## config.mk

```make
export PLATFORM = asap7
export DESIGN_NAME = drv_spi_slave_unit_flat
export DESIGN_NICKNAME = d
export VERILOG_FILES = /design/src/rtl/drv_spi_slave_unit_pkg.sv /design/src/rtl/drv_spi_slave_unit_if.sv /design/src/rtl/drv_spi_slave_unit_spi_edge_sync.sv /design/src/rtl/drv_spi_slave_unit.sv /design/src/flat_wrapper.sv
export SDC_FILE = /design/constraint.sdc
export NUM_CORES = 1
export LEC_CHECK = 0
export ABC_AREA = 1
export BUFFER_PORTS_ARGS = -buffer_cell BUFx2_ASAP7_75t_R
export CORE_MARGIN = 2
export CORE_UTILIZATION = 45
export CORNER = WC
export DETAILED_ROUTE_END_ITERATION = 12
export HOLD_SLACK_MARGIN = 3.0
export PLACE_DENSITY_LB_ADDON = 0.2
export SYNTH_ARGS = -nofsm -noshare
export SYNTH_HDL_FRONTEND = slang
export SYNTH_HIERARCHICAL = 1
export SYNTH_MINIMUM_KEEP_SIZE = 0
export SYNTH_SLANG_ARGS = --single-unit
```

## constraint.sdc

```tcl
# times in ps, capacitances in fF
create_clock -name sys_clk -period 450 [get_ports sys_clk]
set_input_delay 67.5 -clock sys_clk [delete_from_list [all_inputs] [get_ports sys_clk]]
set_output_delay 67.5 -clock sys_clk [all_outputs]
set_load 0.5 [all_outputs]
```

## src/rtl/drv_spi_slave_unit_pkg.sv

```systemverilog
// Shared constants, reset defaults and FSM encoding for the DRV8320S-style SPI target.
// Register map: 0/1 read-only status, 2..6 control, 7 optional error counter.
package drv_spi_slave_unit_pkg;

  localparam int FRAME_WIDTH    = 16;
  localparam int ADDR_WIDTH     = 4;
  localparam int REG_DATA_WIDTH = 11;
  localparam int NUM_CTRL       = 5;

  localparam logic [4:0] CNT_SNAP = 5'd4;
  localparam logic [4:0] CNT_FULL = 5'd16;
  localparam logic [4:0] CNT_SAT  = 5'd17;

  localparam logic [ADDR_WIDTH-1:0] ADDR_FAULT   = 4'd0;
  localparam logic [ADDR_WIDTH-1:0] ADDR_VGS     = 4'd1;
  localparam logic [ADDR_WIDTH-1:0] ADDR_CTRL_LO = 4'd2;
  localparam logic [ADDR_WIDTH-1:0] ADDR_CTRL_HI = 4'd6;
  localparam logic [ADDR_WIDTH-1:0] ADDR_ERRCNT  = 4'd7;

  // Address 6 in the top slice down to address 2 in the bottom slice.
  localparam logic [NUM_CTRL*REG_DATA_WIDTH-1:0] CTRL_DEFAULTS =
    {11'h283, 11'h159, 11'h7FF, 11'h3FF, 11'h000};

  typedef enum logic [1:0] {
    ST_IDLE   = 2'd0,
    ST_SHIFT  = 2'd1,
    ST_COMMIT = 2'd2
  } spi_state_e;

  function automatic logic is_ctrl_addr(input logic [ADDR_WIDTH-1:0] addr);
    return (addr >= ADDR_CTRL_LO) && (addr <= ADDR_CTRL_HI);
  endfunction

  function automatic logic [2:0] ctrl_index(input logic [ADDR_WIDTH-1:0] addr);
    return 3'(addr - ADDR_CTRL_LO);
  endfunction

endpackage

```

## src/rtl/drv_spi_slave_unit_if.sv

```systemverilog
// Gate-driver SPI pin bundle; slave modport is the FPGA target side, master the bus owner.
interface drv_spi_slave_unit_if;
  logic spi_nscs_in;
  logic spi_sclk_in;
  logic spi_sdi_in;
  logic spi_sdo_out;
  logic spi_sdo_oe_out;

  modport slave (
    input  spi_nscs_in, spi_sclk_in, spi_sdi_in,
    output spi_sdo_out, spi_sdo_oe_out
  );

  modport master (
    output spi_nscs_in, spi_sclk_in, spi_sdi_in,
    input  spi_sdo_out, spi_sdo_oe_out
  );
endinterface

```

## src/rtl/drv_spi_slave_unit_spi_edge_sync.sv

```systemverilog
// Two-flop synchronizer for an asynchronous SPI pin with single-cycle rise/fall pulses.
module drv_spi_slave_unit_spi_edge_sync #(
  parameter logic RESET_VAL = 1'b0
) (
  input  logic sys_clk,
  input  logic reset_n,
  input  logic i_async,
  output logic o_rise,
  output logic o_fall
);

  logic r_meta;
  logic r_sync;
  logic r_prev;

  // Synchronizer chain plus one history flop for edge detection.
  always_ff @(posedge sys_clk or negedge reset_n) begin
    if (!reset_n) begin
      r_meta <= RESET_VAL;
      r_sync <= RESET_VAL;
      r_prev <= RESET_VAL;
    end else begin
      r_meta <= i_async;
      r_sync <= r_meta;
      r_prev <= r_sync;
    end
  end

  assign o_rise = r_sync & ~r_prev;
  assign o_fall = ~r_sync & r_prev;

endmodule

```

## src/rtl/drv_spi_slave_unit.sv

```systemverilog
// DRV8320S register-interface emulator: 16-bit MSB-first SPI target with a 7-entry register file.
// Optional DRV_SPI_FRAME_ERR_EN adds frame_error_out pulses and a saturating error counter at address 7.
module drv_spi_slave_unit
  import drv_spi_slave_unit_pkg::*;
(
  input  logic                               sys_clk,
  input  logic                               reset_n,
  drv_spi_slave_unit_if.slave                spi,
  input  logic [REG_DATA_WIDTH-1:0]          fault_status_in,
  input  logic [REG_DATA_WIDTH-1:0]          vgs_status_in,
  output logic [NUM_CTRL*REG_DATA_WIDTH-1:0] ctrl_regs_out,
  output logic                               frame_done_out,
  output logic                               frame_wr_out,
  output logic [ADDR_WIDTH-1:0]              frame_addr_out,
  output logic                               frame_error_out
);

  logic w_sclk_rise, w_sclk_fall, w_nscs_rise, w_nscs_fall;
  logic r_sdi_meta, r_sdi_sync;
  spi_state_e r_state, w_state_nxt;
  logic w_frame_start;
  logic [4:0] r_cnt;
  logic [FRAME_WIDTH-1:0] r_shift;
  logic [REG_DATA_WIDTH-1:0] r_snap, w_rd_data;
  logic [FRAME_WIDTH-1:0] w_resp;
  logic [3:0] w_bit_sel;
  logic [ADDR_WIDTH-1:0] w_addr_in;
  logic w_snap_take, w_frame_ok, w_wr_hit;
  logic r_sdo, r_oe, r_done, r_wr;
  logic [ADDR_WIDTH-1:0] r_addr;
  logic [NUM_CTRL-1:0][REG_DATA_WIDTH-1:0] r_ctrl;

  drv_spi_slave_unit_spi_edge_sync #(.RESET_VAL(1'b0)) u_sclk_sync (
    .sys_clk(sys_clk), .reset_n(reset_n), .i_async(spi.spi_sclk_in),
    .o_rise(w_sclk_rise), .o_fall(w_sclk_fall)
  );

  drv_spi_slave_unit_spi_edge_sync #(.RESET_VAL(1'b1)) u_nscs_sync (
    .sys_clk(sys_clk), .reset_n(reset_n), .i_async(spi.spi_nscs_in),
    .o_rise(w_nscs_rise), .o_fall(w_nscs_fall)
  );

  // SDI only needs to be aligned with the synchronized SCLK, no edges.
  always_ff @(posedge sys_clk or negedge reset_n) begin
    if (!reset_n) begin
      r_sdi_meta <= 1'b0;
      r_sdi_sync <= 1'b0;
    end else begin
      r_sdi_meta <= spi.spi_sdi_in;
      r_sdi_sync <= r_sdi_meta;
    end
  end

  // FSM state register.
  always_ff @(posedge sys_clk or negedge reset_n) begin
    if (!reset_n) r_state <= ST_IDLE;
    else          r_state <= w_state_nxt;
  end

  // Next state; a chip-select fall seen during COMMIT starts the next frame directly.
  always_comb begin
    w_state_nxt   = r_state;
    w_frame_start = 1'b0;
    case (r_state)
      ST_IDLE: begin
        if (w_nscs_fall) begin
          w_state_nxt   = ST_SHIFT;
          w_frame_start = 1'b1;
        end else begin
          w_state_nxt = ST_IDLE;
        end
      end
      ST_SHIFT: begin
        if (w_nscs_rise) w_state_nxt = ST_COMMIT;
        else             w_state_nxt = ST_SHIFT;
      end
      ST_COMMIT: begin
        if (w_nscs_fall) begin
          w_state_nxt   = ST_SHIFT;
          w_frame_start = 1'b1;
        end else begin
          w_state_nxt = ST_IDLE;
        end
      end
      default: w_state_nxt = ST_IDLE;
    endcase
  end

  assign w_frame_ok  = (r_state == ST_COMMIT) && (r_cnt == CNT_FULL);
  assign w_wr_hit    = w_frame_ok && !r_shift[15] && is_ctrl_addr(r_shift[14:11]);
  // On the 5th falling edge the address is three shifted bits plus the bit on the wire now.
  assign w_addr_in   = {r_shift[2:0], r_sdi_sync};
  assign w_snap_take = (r_state == ST_SHIFT) && w_sclk_fall && (r_cnt == CNT_SNAP);
  assign w_resp      = {5'b00000, r_snap};
  assign w_bit_sel   = 4'd15 - r_cnt[3:0];

`ifdef DRV_SPI_FRAME_ERR_EN
  logic [7:0] r_err_cnt;
  logic       r_err;
  logic       w_frame_bad;

  assign w_frame_bad = (r_state == ST_COMMIT) && (r_cnt != CNT_FULL);

  // Error pulse and saturating error counter.
  always_ff @(posedge sys_clk or negedge reset_n) begin
    if (!reset_n) begin
      r_err     <= 1'b0;
      r_err_cnt <= 8'h00;
    end else begin
      r_err <= w_frame_bad;
      if (w_frame_bad && (r_err_cnt != 8'hFF)) r_err_cnt <= r_err_cnt + 8'd1;
    end
  end

  assign frame_error_out = r_err;
`else
  assign frame_error_out = 1'b0;
`endif

  // Read mux evaluated at snapshot time.
  always_comb begin
    w_rd_data = 11'h000;
    case (w_addr_in)
      ADDR_FAULT: w_rd_data = fault_status_in;
      ADDR_VGS:   w_rd_data = vgs_status_in;
      ADDR_ERRCNT: begin
`ifdef DRV_SPI_FRAME_ERR_EN
        w_rd_data = {3'b000, r_err_cnt};
`else
        w_rd_data = 11'h000;
`endif
      end
      default: begin
        if (is_ctrl_addr(w_addr_in)) w_rd_data = r_ctrl[ctrl_index(w_addr_in)];
        else                         w_rd_data = 11'h000;
      end
    endcase
  end

  // Falling-edge sampler and saturating bit counter.
  always_ff @(posedge sys_clk or negedge reset_n) begin
    if (!reset_n) begin
      r_cnt   <= 5'd0;
      r_shift <= 16'h0000;
    end else if (w_frame_start) begin
      r_cnt   <= 5'd0;
      r_shift <= 16'h0000;
    end else if ((r_state == ST_SHIFT) && w_sclk_fall) begin
      r_shift <= {r_shift[FRAME_WIDTH-2:0], r_sdi_sync};
      if (r_cnt != CNT_SAT) r_cnt <= r_cnt + 5'd1;
    end
  end

  // Response snapshot and SDO launch on rising edges 2..16; SDO parks at 0 outside a frame.
  always_ff @(posedge sys_clk or negedge reset_n) begin
    if (!reset_n) begin
      r_snap <= 11'h000;
      r_sdo  <= 1'b0;
    end else begin
      if (w_snap_take) r_snap <= w_rd_data;
      if ((r_state == ST_SHIFT) && !w_nscs_rise) begin
        if (w_sclk_rise && (r_cnt != 5'd0) && (r_cnt < CNT_FULL)) r_sdo <= w_resp[w_bit_sel];
      end else begin
        r_sdo <= 1'b0;
      end
    end
  end

  // Output enable follows the synchronized chip select.
  always_ff @(posedge sys_clk or negedge reset_n) begin
    if (!reset_n)         r_oe <= 1'b0;
    else if (w_nscs_fall) r_oe <= 1'b1;
    else if (w_nscs_rise) r_oe <= 1'b0;
  end

  // Control register file.
  always_ff @(posedge sys_clk or negedge reset_n) begin
    if (!reset_n)      r_ctrl <= CTRL_DEFAULTS;
    else if (w_wr_hit) r_ctrl[ctrl_index(r_shift[14:11])] <= r_shift[10:0];
  end

  // Frame status reporting.
  always_ff @(posedge sys_clk or negedge reset_n) begin
    if (!reset_n) begin
      r_done <= 1'b0;
      r_wr   <= 1'b0;
      r_addr <= 4'h0;
    end else begin
      r_done <= w_frame_ok;
      if (w_frame_ok) begin
        r_wr   <= ~r_shift[15];
        r_addr <= r_shift[14:11];
      end
    end
  end

  assign spi.spi_sdo_out    = r_sdo;
  assign spi.spi_sdo_oe_out = r_oe;
  assign ctrl_regs_out      = r_ctrl;
  assign frame_done_out     = r_done;
  assign frame_wr_out       = r_wr;
  assign frame_addr_out     = r_addr;

endmodule
```

## src/flat_wrapper.sv

```systemverilog
// flat-port wrapper written by rule: the top's interface ports become plain ports
module drv_spi_slave_unit_flat import drv_spi_slave_unit_pkg::*;
  (sys_clk, reset_n, fault_status_in, vgs_status_in, ctrl_regs_out, frame_done_out, frame_wr_out, frame_addr_out, frame_error_out, spi_spi_nscs_in, spi_spi_sclk_in, spi_spi_sdi_in, spi_spi_sdo_out, spi_spi_sdo_oe_out);
  drv_spi_slave_unit_if spi_i ();
  input  logic sys_clk;
  input  logic reset_n;
  input  logic [REG_DATA_WIDTH-1:0] fault_status_in;
  input  logic [REG_DATA_WIDTH-1:0] vgs_status_in;
  output logic [NUM_CTRL*REG_DATA_WIDTH-1:0] ctrl_regs_out;
  output logic frame_done_out;
  output logic frame_wr_out;
  output logic [ADDR_WIDTH-1:0] frame_addr_out;
  output logic frame_error_out;
  input wire logic [$bits(spi_i.spi_nscs_in)-1:0] spi_spi_nscs_in;
  input wire logic [$bits(spi_i.spi_sclk_in)-1:0] spi_spi_sclk_in;
  input wire logic [$bits(spi_i.spi_sdi_in)-1:0] spi_spi_sdi_in;
  output wire logic [$bits(spi_i.spi_sdo_out)-1:0] spi_spi_sdo_out;
  output wire logic [$bits(spi_i.spi_sdo_oe_out)-1:0] spi_spi_sdo_oe_out;
  assign spi_i.spi_nscs_in = spi_spi_nscs_in;
  assign spi_i.spi_sclk_in = spi_spi_sclk_in;
  assign spi_i.spi_sdi_in = spi_spi_sdi_in;
  assign spi_spi_sdo_out = spi_i.spi_sdo_out;
  assign spi_spi_sdo_oe_out = spi_i.spi_sdo_oe_out;
  drv_spi_slave_unit u_core (.sys_clk(sys_clk), .reset_n(reset_n), .spi(spi_i), .fault_status_in(fault_status_in), .vgs_status_in(vgs_status_in), .ctrl_regs_out(ctrl_regs_out), .frame_done_out(frame_done_out), .frame_wr_out(frame_wr_out), .frame_addr_out(frame_addr_out), .frame_error_out(frame_error_out));
endmodule
```

======== Word-level counts from Yosys, hierarchy flattened ========
Index checks and enable logic that the tools add are counted.
word-level totals
  word-level logic and storage cells ...... 96
  flip-flop bits (word level) ............. 105
  output and inout port bits .............. 64
operators by class
  muxes and demuxes ....................... 23
  eq/ne operators ......................... 8
  $add $sub $neg .......................... 4
  bitwise gates (word level) .............. 9
  reductions and logical operators ........ 21
  magnitude comparators ................... 9
operators by type and width
  cell                 count
  $bwmux 55            1
  $bmux 11 s3          1
  $demux 11 s3         1
  $mux 11              3
  $pmux 11 s3          1
  $mux 16              2
  $mux 5               3
  $logic_and 1x1->1    11
  $ge 4x2->1 const B   2
  $le 4x3->1 const B   2
  $lt 3x4->1 const B   2
  $mux 1               8
  $reduce_bool 2->1    3
  $sub 3x2->3 const B  2
  $add 5x1->5 const B  1
  $eq 5x3->1 const B   1
  $eq 5x5->1 const B   1
  $lt 4x5->1 const B   1
  $lt 5x5->1 const B   1
  $ne 5x5->1 const B   1
  $not 1->1            5
  $reduce_bool 5->1    1
  $and 1x1->1          4
  $bmux 1 s4           1
  14 further kinds     15

======== Longest topological paths before layout ========
Gate-level depths: netlist of the first run.
  depth in word-level cells ............... 6
  depth in mapped cells ................... 8
  mapped depth without buffers ............ 8

======== Modules after synthesis ========
Netlist of the first run, hierarchy kept.
modules (own cells, without submodules)
  module                            seq. area each (µm²)  area each (µm²)  instances  cells an instance
  drv_spi_slave_unit                37.529                95.849           1          717
  drv_spi_slave_unit_spi_edge_sync  1.137                 1.604            2          9

======== Worst setup path before layout of the first run ========
OpenSTA, ideal clock, no wires.
  path kind ............................... register to register
  from .................................... register u_core.r_state[0]
  to ...................................... register u_core.r_ctrl, in the netlist u_core/ctrl_regs_out[35]
  path buffers ............................ 1
  arrival ................................. 375.3 ps
  slack ................................... 38.4 ps
  cell stages (with the launch flop) ...... 8
  setup time .............................. 36.4 ps
  required time ........................... 413.6 ps
  cell sequence ........................... DFFASRHQNx1 -> INVx2 -> NOR3x1 -> NAND2x2 -> NOR2x2 -> BUFx4f -> AO21x1 -> NAND2x2
on the way
  word-level cells in the longest chain between the ends .. 4
ends and longest elaborated chain
  item                             RTL line                   RTL
  start: declaration               drv_spi_slave_unit.sv:20   spi_state_e r_state, w_state_nxt;
  start signal: assignment         drv_spi_slave_unit.sv:57   else r_state <= w_state_nxt;
  $eq 2x2->1                       drv_spi_slave_unit.sv:89   assign w_frame_ok = (r_state == ST_COMMIT) && (r_cnt == CNT_FULL);
  $logic_and 1x1->1                drv_spi_slave_unit.sv:89
  $logic_and 1x1->1 (2 in series)  drv_spi_slave_unit.sv:90   assign w_wr_hit = w_frame_ok && !r_shift[15] && is_ctrl_addr(r_shift[14:11]);
  end signal: indexed assignment   drv_spi_slave_unit.sv:179  else if (w_wr_hit) r_ctrl[ctrl_index(r_shift[14:11])] <= r_shift[10:0];
  end: declaration                 drv_spi_slave_unit.sv:31   logic [NUM_CTRL-1:0][REG_DATA_WIDTH-1:0] r_ctrl;
Every way passes these cells.
A chain may end at the register's enable or synchronous reset.

======== Final worst setup path of the first run ========
  from .................................... register u_core.u_nscs_sync.r_sync
  to ...................................... register u_core.r_shift[14]
on the way
  word-level cells in the longest chain between the ends .. 5
  elaborated cells between the ends (all ways) .. 6
  those cells by class .................... mux (3); bitwise (2); reduce/logical (1)
ends and longest elaborated chain
  item                                          RTL line                                            RTL
  start: declaration                            drv_spi_slave_unit_spi_edge_sync.sv:13              logic r_sync;
  start signal: assignment                      drv_spi_slave_unit_spi_edge_sync.sv:24              r_sync <= r_meta;
  $not 1->1 *                                   drv_spi_slave_unit_spi_edge_sync.sv:30              assign o_fall = ~r_sync & r_prev;
  $and 1x1->1 *                                 drv_spi_slave_unit_spi_edge_sync.sv:30
  via u_core.w_nscs_fall                        drv_spi_slave_unit.sv:18                            logic w_sclk_rise, w_sclk_fall, w_nscs_rise, w_nscs_fall;
  $mux 1 *                                      drv_spi_slave_unit.sv:66, drv_spi_slave_unit.sv:78
  $mux 1 *                                      n/a
  $mux 16 or $reduce_bool 2->1 (tied branches)  n/a
  end signal: assignment                        drv_spi_slave_unit.sv:149                           r_shift <= {r_shift[FRAME_WIDTH-2:0], r_sdi_sync};
  end: declaration                              drv_spi_slave_unit.sv:23                            logic [FRAME_WIDTH-1:0] r_shift;
Mark *: on every way through the listed nets, which the timed path passes. The rest lies on a longest branch.

==> results.md, run 1 <==
- Post-layout min period: 422.9 ps
- Clock Pin Slew Worst Setup and Hold Paths: between 40 and 50 ps
- Final number of setup-violating endpoints: 0
- Adder-cell share of the synthesized area: 0%
- Fmax: ~2400 MHz
- Number of violations of the max-capacitance limit: 0
- Diodes inserted: 0
- Final worst-path cycle share: about 94%
- Largest net degree at the start of global routing: 44
- Startpoint of the worst-slack reg-to-reg timing path: u_core/u_nscs_sync/r_sync$_DFF_PN1_
- Max Slew Vio Count: 0
- R2R Setup Slk: 27 ps
- Fraction of layout instances using a drive strength above 1: between 20 and 25%
- Simple-gate area share of the yosys netlist: ~32%
- R2r endpoint: u_core/r_shift[14]$_DFFE_PN0P_
- Final net count: 970
- Part of the total power dissipated in the clock network: 25.1%
- Clock sink count: approximately 110
- Number of instances in the synthesized netlist: between 700 and 800
- Top fanout value on the critical path: 17
- PortBufs: 89
- Synthesized-area fraction occupied by ao, oa, aoi and oai cells: roughly 17%
- Routed WL: 2270 um
- Initial core utilization: roughly 46%
- Cell types with the largest area share after synthesis: DFFASRHQNx1_ASAP7_75t_R, OAI21x1_ASAP7_75t_R, NAND3x1_ASAP7_75t_R, NAND2x1_ASAP7_75t_R, NOR2x1_ASAP7_75t_R
- Mean cell area of the mapped netlist: 0.1348 um^2
- Detailed-placement wirelength estimate: between 1500 and 2000 um
- Worst reg2reg path depth: 8
- Cell taking the most area after synthesis: DFFASRHQNx1_ASAP7_75t_R
- Area fraction of the dominant cell type after synthesis: around 40%
- Combinational family with the most area after synthesis: simple AND/OR/NAND/NOR gates
- Capturing element type of the critical path: register
- PD cells: 3678 nW/um^2
- Total die area: roughly 350 um^2
- Max H-tree Level: 3
- Switching share of power: a little over two fifths
- Hold Path Sink: u_core/r_sdi_meta$_DFF_PN0_
- Count of vias placed by the detailed router: between 6000 and 7000
- First-pass GRT wire length: between 3000 and 4000 um
- Via density per instance: roughly 6.5
- Logic gate share of total power: 35.6%
- Maximum count of clock buffers along a single path: 2
- Run status: completed
- Actual slew at the worst max-slew pin: approximately 220 ps
- Number of global-route vias before repair: ~6200
- WL per Instance: between 2 and 2.5 um
- Worst clock skew: around 7.5 ps
- Synth Register Bits: 105
- CTS root buffer: BUFx4_ASAP7_75t_R
- Net Sw Power: about 0.00018 W
- Post-synthesis cell type count: 28
- Number of warnings printed during yosys synthesis: 35
- Headroom to the max-slew limit: around 32%
- Router iterations before antenna repair: 4
- Final setup TNS: 0 ps
- Clock insertion delay at the later pin of the skew report: a little under 100 ps
- Worst hold path cell count: 3
- Type of the worst setup path: reg2reg
- Leakage: between 1000 and 1500 nW
- Synthesized cell area: 99.06 um^2
- Class of the most critical hold timing path: in2reg
- Die outline height: between 15 and 20 um
- Startpoint types: register
- Part of the total power dissipated in sequential elements: around 39%
- Required time at the endpoint of the critical path: between 500 and 600 ps
- Count of nets left with antenna violations after detail routing: 0
- Core outline area: around 210 um^2
- Boundary pin count: slightly above 90
- Min-Delay Startpoint: spi_spi_sdi_in
- Fraction of the core area covered by cells at the end of the flow: between 50% and 60%
- Setup repair after global routing missed its margin: no
- GRT overflow: 0
- Total CTS buffers: 9
- Final hold violations: 0
- Sequential area share after synthesis: between 40% and 50%
- Minimum hold slack: around 13 ps
- Worst setup path start: u_core/u_nscs_sync/r_sync$_DFF_PN1_
- DRC violations left: 0
- Global placer's final weighted congestion: between 0.5 and 0.6
- Number of DRC markers in iteration 0: approximately 170
- Number of core rows: 54
- Max rail drop VDD: 0.001616 V
- GRT Resource Usage Total: under 10%
- Internal power: between 0.0002 and 0.00025 W
- Arr. time, crit path: between 400 and 500 ps
- Die outline width: approximately 19 um
- TritonCTS clock tree: built
- Xor/xnor share of the synthesized area: less than 1%
- Area growth from synthesis to layout: 16.26%
Yosys cell counts:
cell and number:
AND3x1_ASAP7_75t_R 32, AO22x1_ASAP7_75t_R 1, NOR3x1_ASAP7_75t_R 2, AOI21x1_ASAP7_75t_R 30, NAND2x2_ASAP7_75t_R 14, NOR2x1_ASAP7_75t_R 76
OR3x1_ASAP7_75t_R 14, OA21x2_ASAP7_75t_R 2, INVx2_ASAP7_75t_R 5, TIEHIx1_ASAP7_75t_R 3, BUFx2_ASAP7_75t_R 35, NOR2x2_ASAP7_75t_R 7
AO21x1_ASAP7_75t_R 42, INVx1_ASAP7_75t_R 111, BUFx4f_ASAP7_75t_R 2, BUFx6f_ASAP7_75t_R 10, AND2x2_ASAP7_75t_R 16, NAND3x1_ASAP7_75t_R 57
DFFASRHQNx1_ASAP7_75t_R 105, OA211x2_ASAP7_75t_R 1, NAND3x2_ASAP7_75t_R 1, AND4x1_ASAP7_75t_R 1, TIELOx1_ASAP7_75t_R 1, XOR2x2_ASAP7_75t_R 1
INVx4_ASAP7_75t_R 2, OAI21x1_ASAP7_75t_R 82, NAND2x1_ASAP7_75t_R 81, BUFx3_ASAP7_75t_R 1
layer usage:
metal	wire length (um)	GRT usage, %
M2	883	18.08
M3	1139	15.64
M4	192	2.052
M5	54	1.821
M6	0	0
M7	0	0
kinds of logic after synthesis:
logic type             count (synthesis)
other                                  4
AO/OA/AOI/OAI                        158
XOR/XNOR                               1
AND/OR/NAND/NOR                      301
flip-flops                           105
buffers and inverters                166
registers in the layout (all words and copies together) (netlist names):
signal,cells
u_core/frame_done_out,1
u_core/u_sclk_sync/r_prev,1
u_core/u_nscs_sync/r_sync,1
u_core/u_sclk_sync/r_sync,1
u_core/r_sdi_sync,1
u_core/r_snap,11
u_core/r_cnt,5
u_core/frame_wr_out,1
u_core/r_sdi_meta,1
u_core/frame_addr_out,4
u_core/r_state,2
u_core/spi.spi_sdo_oe_out,1
u_core/r_shift,16
u_core/u_sclk_sync/r_meta,1
u_core/u_nscs_sync/r_prev,1
u_core/ctrl_regs_out,55
u_core/spi.spi_sdo_out,1
u_core/u_nscs_sync/r_meta,1
cell type report:
type,count,area [um^2]
Fill cell,1211,99.77
Multi-Input combinational cell,460,49.48
Sequential cell,105,39.80
Timing Repair Buffer,143,11.45
Inverter,118,5.322
Tie cell,106,4.636
Tap cell,108,3.149
Clock buffer,9,0.9185
Clock inverter,5,0.4082
cell usage in the layout, fill, tap and decap left out, drive strengths merged:
master,netlist,routed
AO21,42,42
AO22,1,1
TIEHI,3,105
NOR2,83,83
BUF,48,152
AND4,1,1
XOR2,1,1
NAND2,95,95
INV,118,123
OAI21,82,82
NAND3,58,58
OA21,2,2
AND3,32,32
TIELO,1,1
NOR3,2,2
AND2,16,16
OA211,1,1
DFFASRHQN,105,105
AOI21,30,30
OR3,14,14
critical path: stages, from the launching register on:
cell and delay [ps]:
DFFASRHQNx1_ASAP7_75t_R 120, INVx4_ASAP7_75t_R 22, NOR2x2_ASAP7_75t_R 20, NAND2x1_ASAP7_75t_R 39, INVx1_ASAP7_75t_R 41, NOR2x2_ASAP7_75t_R 28
BUFx3_ASAP7_75t_R 57, INVx1_ASAP7_75t_R 35, OAI21x1_ASAP7_75t_R 23
power by group through the flow:
| stage | clock, W | sequential [W] | combinational, W |
|---|---|---|---|
| global route | 0.000114 | 0.000168 | 0.000159 |
| global placement | 0 | 0.000171 | 0.000148 |
| finish | 0.000106 | 0.000167 | 0.000151 |
| detailed placement | 0 | 0.000171 | 0.000148 |
| CTS | 0.000106 | 0.000167 | 0.000150 |
| floorplan | 0 | 0.000168 | 0.000129 |
how the worst max path moves through the flow:
stage	to	cells past startpoint
5_1_grt	u_core/r_shift[14]$_DFFE_PN0P_	8
6_report	u_core/r_shift[14]$_DFFE_PN0P_	8
3_5_place_dp	u_core/r_cnt[4]$_DFFE_PN0P_	7
2_1_floorplan	u_core/ctrl_regs_out[35]$_DFFE_PN0P_	7
4_1_cts	u_core/r_cnt[4]$_DFFE_PN0P_	7
3_3_place_gp	u_core/r_cnt[4]$_DFFE_PN0P_	7
stage by stage:
| stage | std cells | total power [W] | setup slack, ps | instance area, um^2 |
|---|---|---|---|---|
| 3_3_place_gp | 1032 | 0.0003193 | 24.16 | 113.2 |
| 3_5_place_dp | 1032 | 0.0003198 | 19.11 | 113.2 |
| 2_1_floorplan | 837 | 0.0002973 | 38.39 | 103.5 |
| 6_report | 1054 | 0.0004236 | 27.05 | 115.2 |
| 4_1_cts | 1053 | 0.0004225 | 12.20 | 115.0 |
| 5_1_grt | 1054 | 0.0004409 | 10.49 | 115.2 |
what timing repair did:
item                                    4_1_cts  5_1_grt
hold buffers                                  7        1
setup buffers                                 0        0
hold endpoints to repair                     30        6
endpoints found under the setup margin        0        4
resized for setup                             0        3
(Power assumes the default switching activity.)
==> run 2, diff against run 1 <==
--- a/config.mk
+++ b/config.mk
@@ -8,7 +8,7 @@
 export ABC_AREA = 1
 export BUFFER_PORTS_ARGS = -buffer_cell BUFx2_ASAP7_75t_R
 export CORE_MARGIN = 2
-export CORE_UTILIZATION = 45
+export CORE_UTILIZATION = 55
 export CORNER = WC
 export DETAILED_ROUTE_END_ITERATION = 12
 export HOLD_SLACK_MARGIN = 3.0
==> run 2 against run 1 <==
Compared with the run above: critical path depth fell by 1; highest routed layer unchanged; worst setup slack worse by 11 ps; critical endpoint is now u_core/ctrl_regs_out[6]$_DFFE_PN0P_; critical path type unchanged; power rose by 3.8%; maximum frequency fell by 2.6%.
==> results.md, run 2 (synthesis results as in run 1) <==
- Run status: completed
- WL M4: 242 um (+26%)
- Number of global-route vias before repair: 6396 (+2.5%)
- Count of nets left with antenna violations after detail routing: 0 (unchanged)
- DRC violations left: 0 (unchanged)
- Largest net degree at the start of global routing: 35 (-20%)
- Final hold violations: 0 (unchanged)
- Worst hold path cell count: 3 (unchanged)
- Required time at the endpoint of the critical path: 522 ps (+4 ps)
- Actual slew at the worst max-slew pin: 212.2 ps (-3.945 ps)
- Via density per instance: 6.750 (+3.8%)
- Most heavily used metal layer in global routing: M2
- Startpoint of the worst-slack reg-to-reg timing path: u_core/r_cnt[2]$_DFFE_PN0P_
- Final net count: 966 (-0.41%)
- Most common cell after layout, fill and taps aside: BUFx2_ASAP7_75t_R
- Crit path cell chain: AND2x2 > NAND2x2 > NOR2x2 > NAND3x2 > BUFx6f > OAI21x1 > NAND2x1
- M2 GRT Util: 19.97% (+1.9 points)
- R2r endpoint: u_core/ctrl_regs_out[6]$_DFFE_PN0P_
- PortBufs: 89 (unchanged)
- Global Route M4 Usage: 2.684% (+0.63 points)
- Core outline area: 176.5 um^2 (-18%)
- Length of routed wiring on M2: 754 um (-15%)
- Router iterations before antenna repair: 4 (unchanged)
- Max rail drop VDD: 0.001647 V (+1.9%)
- TritonCTS clock tree: built
- Diodes inserted: 0 (unchanged)
- Total CTS buffers: 9 (unchanged)
- Startpoint types: register
- Count of vias placed by the detailed router: 7033 (+2.6%)
- Top fanout value on the critical path: 33 (+16)
- Setup repair after global routing missed its margin: no
- Headroom to the max-slew limit: 33.67% (+1.2 points)
- Internal power: 0.0002513 W (+4.5%)
- Class of the most critical hold timing path: in2reg
- Worst reg2reg path depth: 7 (-1)
- Number of violations of the max-capacitance limit: 0 (unchanged)
- Boundary pin count: 91 (unchanged)
- Final setup TNS: 0 ps (unchanged)
- Die outline width: 17.42 um (-7.5%)
- Part of the total power dissipated in sequential elements: 38.0% (-1.4 points)
- Maximum count of clock buffers along a single path: 2 (unchanged)
- Clock Pin Slew Worst Setup and Hold Paths: 48 ps (about the same)
- Worst clock skew: 8.029 ps (+0.5488 ps)
- First-pass GRT wire length: 3431 um (-2.4%)
- Final worst-path cycle share: 96.47% (+2.5 points)
- Most frequent cells in the layout: BUFx2_ASAP7_75t_R, INVx1_ASAP7_75t_R, DFFASRHQNx1_ASAP7_75t_R, TIEHIx1_ASAP7_75t_R, OAI21x1_ASAP7_75t_R
- GRT Resource Usage Total: 8.818% (+1.1 points)
- Hold Path Sink: u_core/u_sclk_sync/r_meta$_DFF_PN0_
- Fmax: 2303 MHz (-2.6%)
- Max H-tree Level: 3 (unchanged)
- Global placer's final weighted congestion: 0.5741 (-1.5%)
- Total die area: 303.5 um^2 (-14%)
- Die outline height: 17.42 um (-7.5%)
- Delay of the slowest cell on the worst path: 134 ps (+13 ps)
- Type of the worst setup path: reg2reg
- Capturing element type of the critical path: register
- Part of the total power dissipated in the clock network: 27.6% (+2.5 points)
- Final number of setup-violating endpoints: 0 (unchanged)
- R2R Setup Slk: 16 ps (-11 ps)
- Routed WL: 2192 um (-3.4%)
- Initial core utilization: 56.14% (+10 points)
- WL per Instance: 2.104 um (-2.3%)
- Switching share of power: 42.58% (-0.38 points)
- Clock sink count: 105 (unchanged)
- Slowest cell on crit path: DFFASRHQNx1_ASAP7_75t_R
- Min-Delay Startpoint: spi_spi_sclk_in
- CTS root buffer: BUFx4_ASAP7_75t_R
- Number of placed cells counting well taps: 1013 (-1.8%)
- Final Non-Filler Cells: 1042 (-1.1%)
- M3 capacity usage during global routing: 18.20% (+2.6 points)
- GRT overflow: 0 (unchanged)
- M3 wire length: 1133 um (-0.53%)
- Fraction of layout instances using a drive strength above 1: 21.61% (-0.27 points)
- Leakage: 1195 nW (-0.62%)
- Detailed-placement wirelength estimate: 1633 um (-5.2%)
- Number of core rows: 49 (-9.3%)
- Max Slew Vio Count: 0 (unchanged)
- Flip-flop count of the largest register, all copies and words added: 55 (unchanged)
- PD cells: 3822 nW/um^2 (+3.9%)
- Post-layout min period: 434.1 ps (+11.18 ps)
- Power consumption: 0.0004397 W (+3.8%)
- Arr. time, crit path: 506 ps (+15 ps)
- Area growth from synthesis to layout: 16.13%
- Net Sw Power: 0.0001872 W (+2.9%)
- Logic gate share of total power: 34.4% (-1.2 points)
- Number of DRC markers in iteration 0: 150 (-11%)
- Clock insertion delay at the later pin of the skew report: 100 ps (about the same)
run 2: timing repair:
item,CTS,global route
setup endpoints to repair,0,11
hold buffers,9,1
setup buffers,0,3
hold endpoints to repair,29,1
gates resized for setup,0,1
run 2: how the worst max path moves through the flow:
stage | startpoint | endpoint | cells past startpoint
final | u_core/r_cnt[2]$_DFFE_PN0P_ | u_core/ctrl_regs_out[6]$_DFFE_PN0P_ | 7
after global routing | u_core/r_cnt[2]$_DFFE_PN0P_ | u_core/r_snap[9]$_DFFE_PN0P_ | 7
after CTS | u_core/r_cnt[1]$_DFFE_PN0P_ | u_core/r_cnt[4]$_DFFE_PN0P_ | 7
after detailed placement | u_core/r_cnt[1]$_DFFE_PN0P_ | u_core/r_cnt[4]$_DFFE_PN0P_ | 7
after global placement | u_core/r_cnt[1]$_DFFE_PN0P_ | u_core/r_cnt[4]$_DFFE_PN0P_ | 7
after floorplan | u_core/r_state[0]$_DFF_PN0_ | u_core/ctrl_regs_out[35]$_DFFE_PN0P_ | 7
run 2: stage by stage:
| stage | hold WS (ps) | instance area (um^2) | setup WS [ps] | util (%) |
|---|---|---|---|---|
| global route | 4.301 | 115.0 | 3.795 | 65.19 |
| global placement | 67.59 | 112.1 | 24.40 | 63.52 |
| finish | 13.68 | 115.0 | 15.87 | 65.19 |
| CTS | 8.730 | 114.7 | 11.64 | 64.99 |
| detailed placement | 68.21 | 112.1 | 13.25 | 63.52 |
| floorplan | 24.66 | 103.5 | 38.39 | - |
run 2: final cells by class:
type | count | area (um^2)
inverter | 118 | 5.322
timing repair buffer | 139 | 11.05
clock buffer | 10 | 1.123
clock inverter | 6 | 0.8165
fill | 981 | 61.43
sequential | 105 | 39.80
tie | 106 | 4.636
multi-input combinational | 460 | 49.43
tap | 98 | 2.858
run 2: power by group through the flow:
stage	clock, W	sequential [W]	combinational, W
2_1_floorplan	0	0.000168	0.000129
4_1_cts	0.000121	0.000168	0.000146
5_1_grt	0.000129	0.000168	0.000160
6_report	0.000121	0.000167	0.000151
3_3_place_gp	0	0.000172	0.000143
3_5_place_dp	0	0.000172	0.000145
run 2: critical path: cells and delay by family (launching register included):
| family | cells | cell delay [ps] |
|---|---|---|
| compound gates | 1 | 33 |
| buf+inv | 1 | 58 |
| simple gates | 5 | 157 |
| flops | 1 | 134 |
run 2: metal layers:
metal	part of all wire [%]	vias up
M1	-	2607
M2	34	3855
M3	52	496
M4	11	75
M5	2.8	0
M6	0	0
M7	0	-
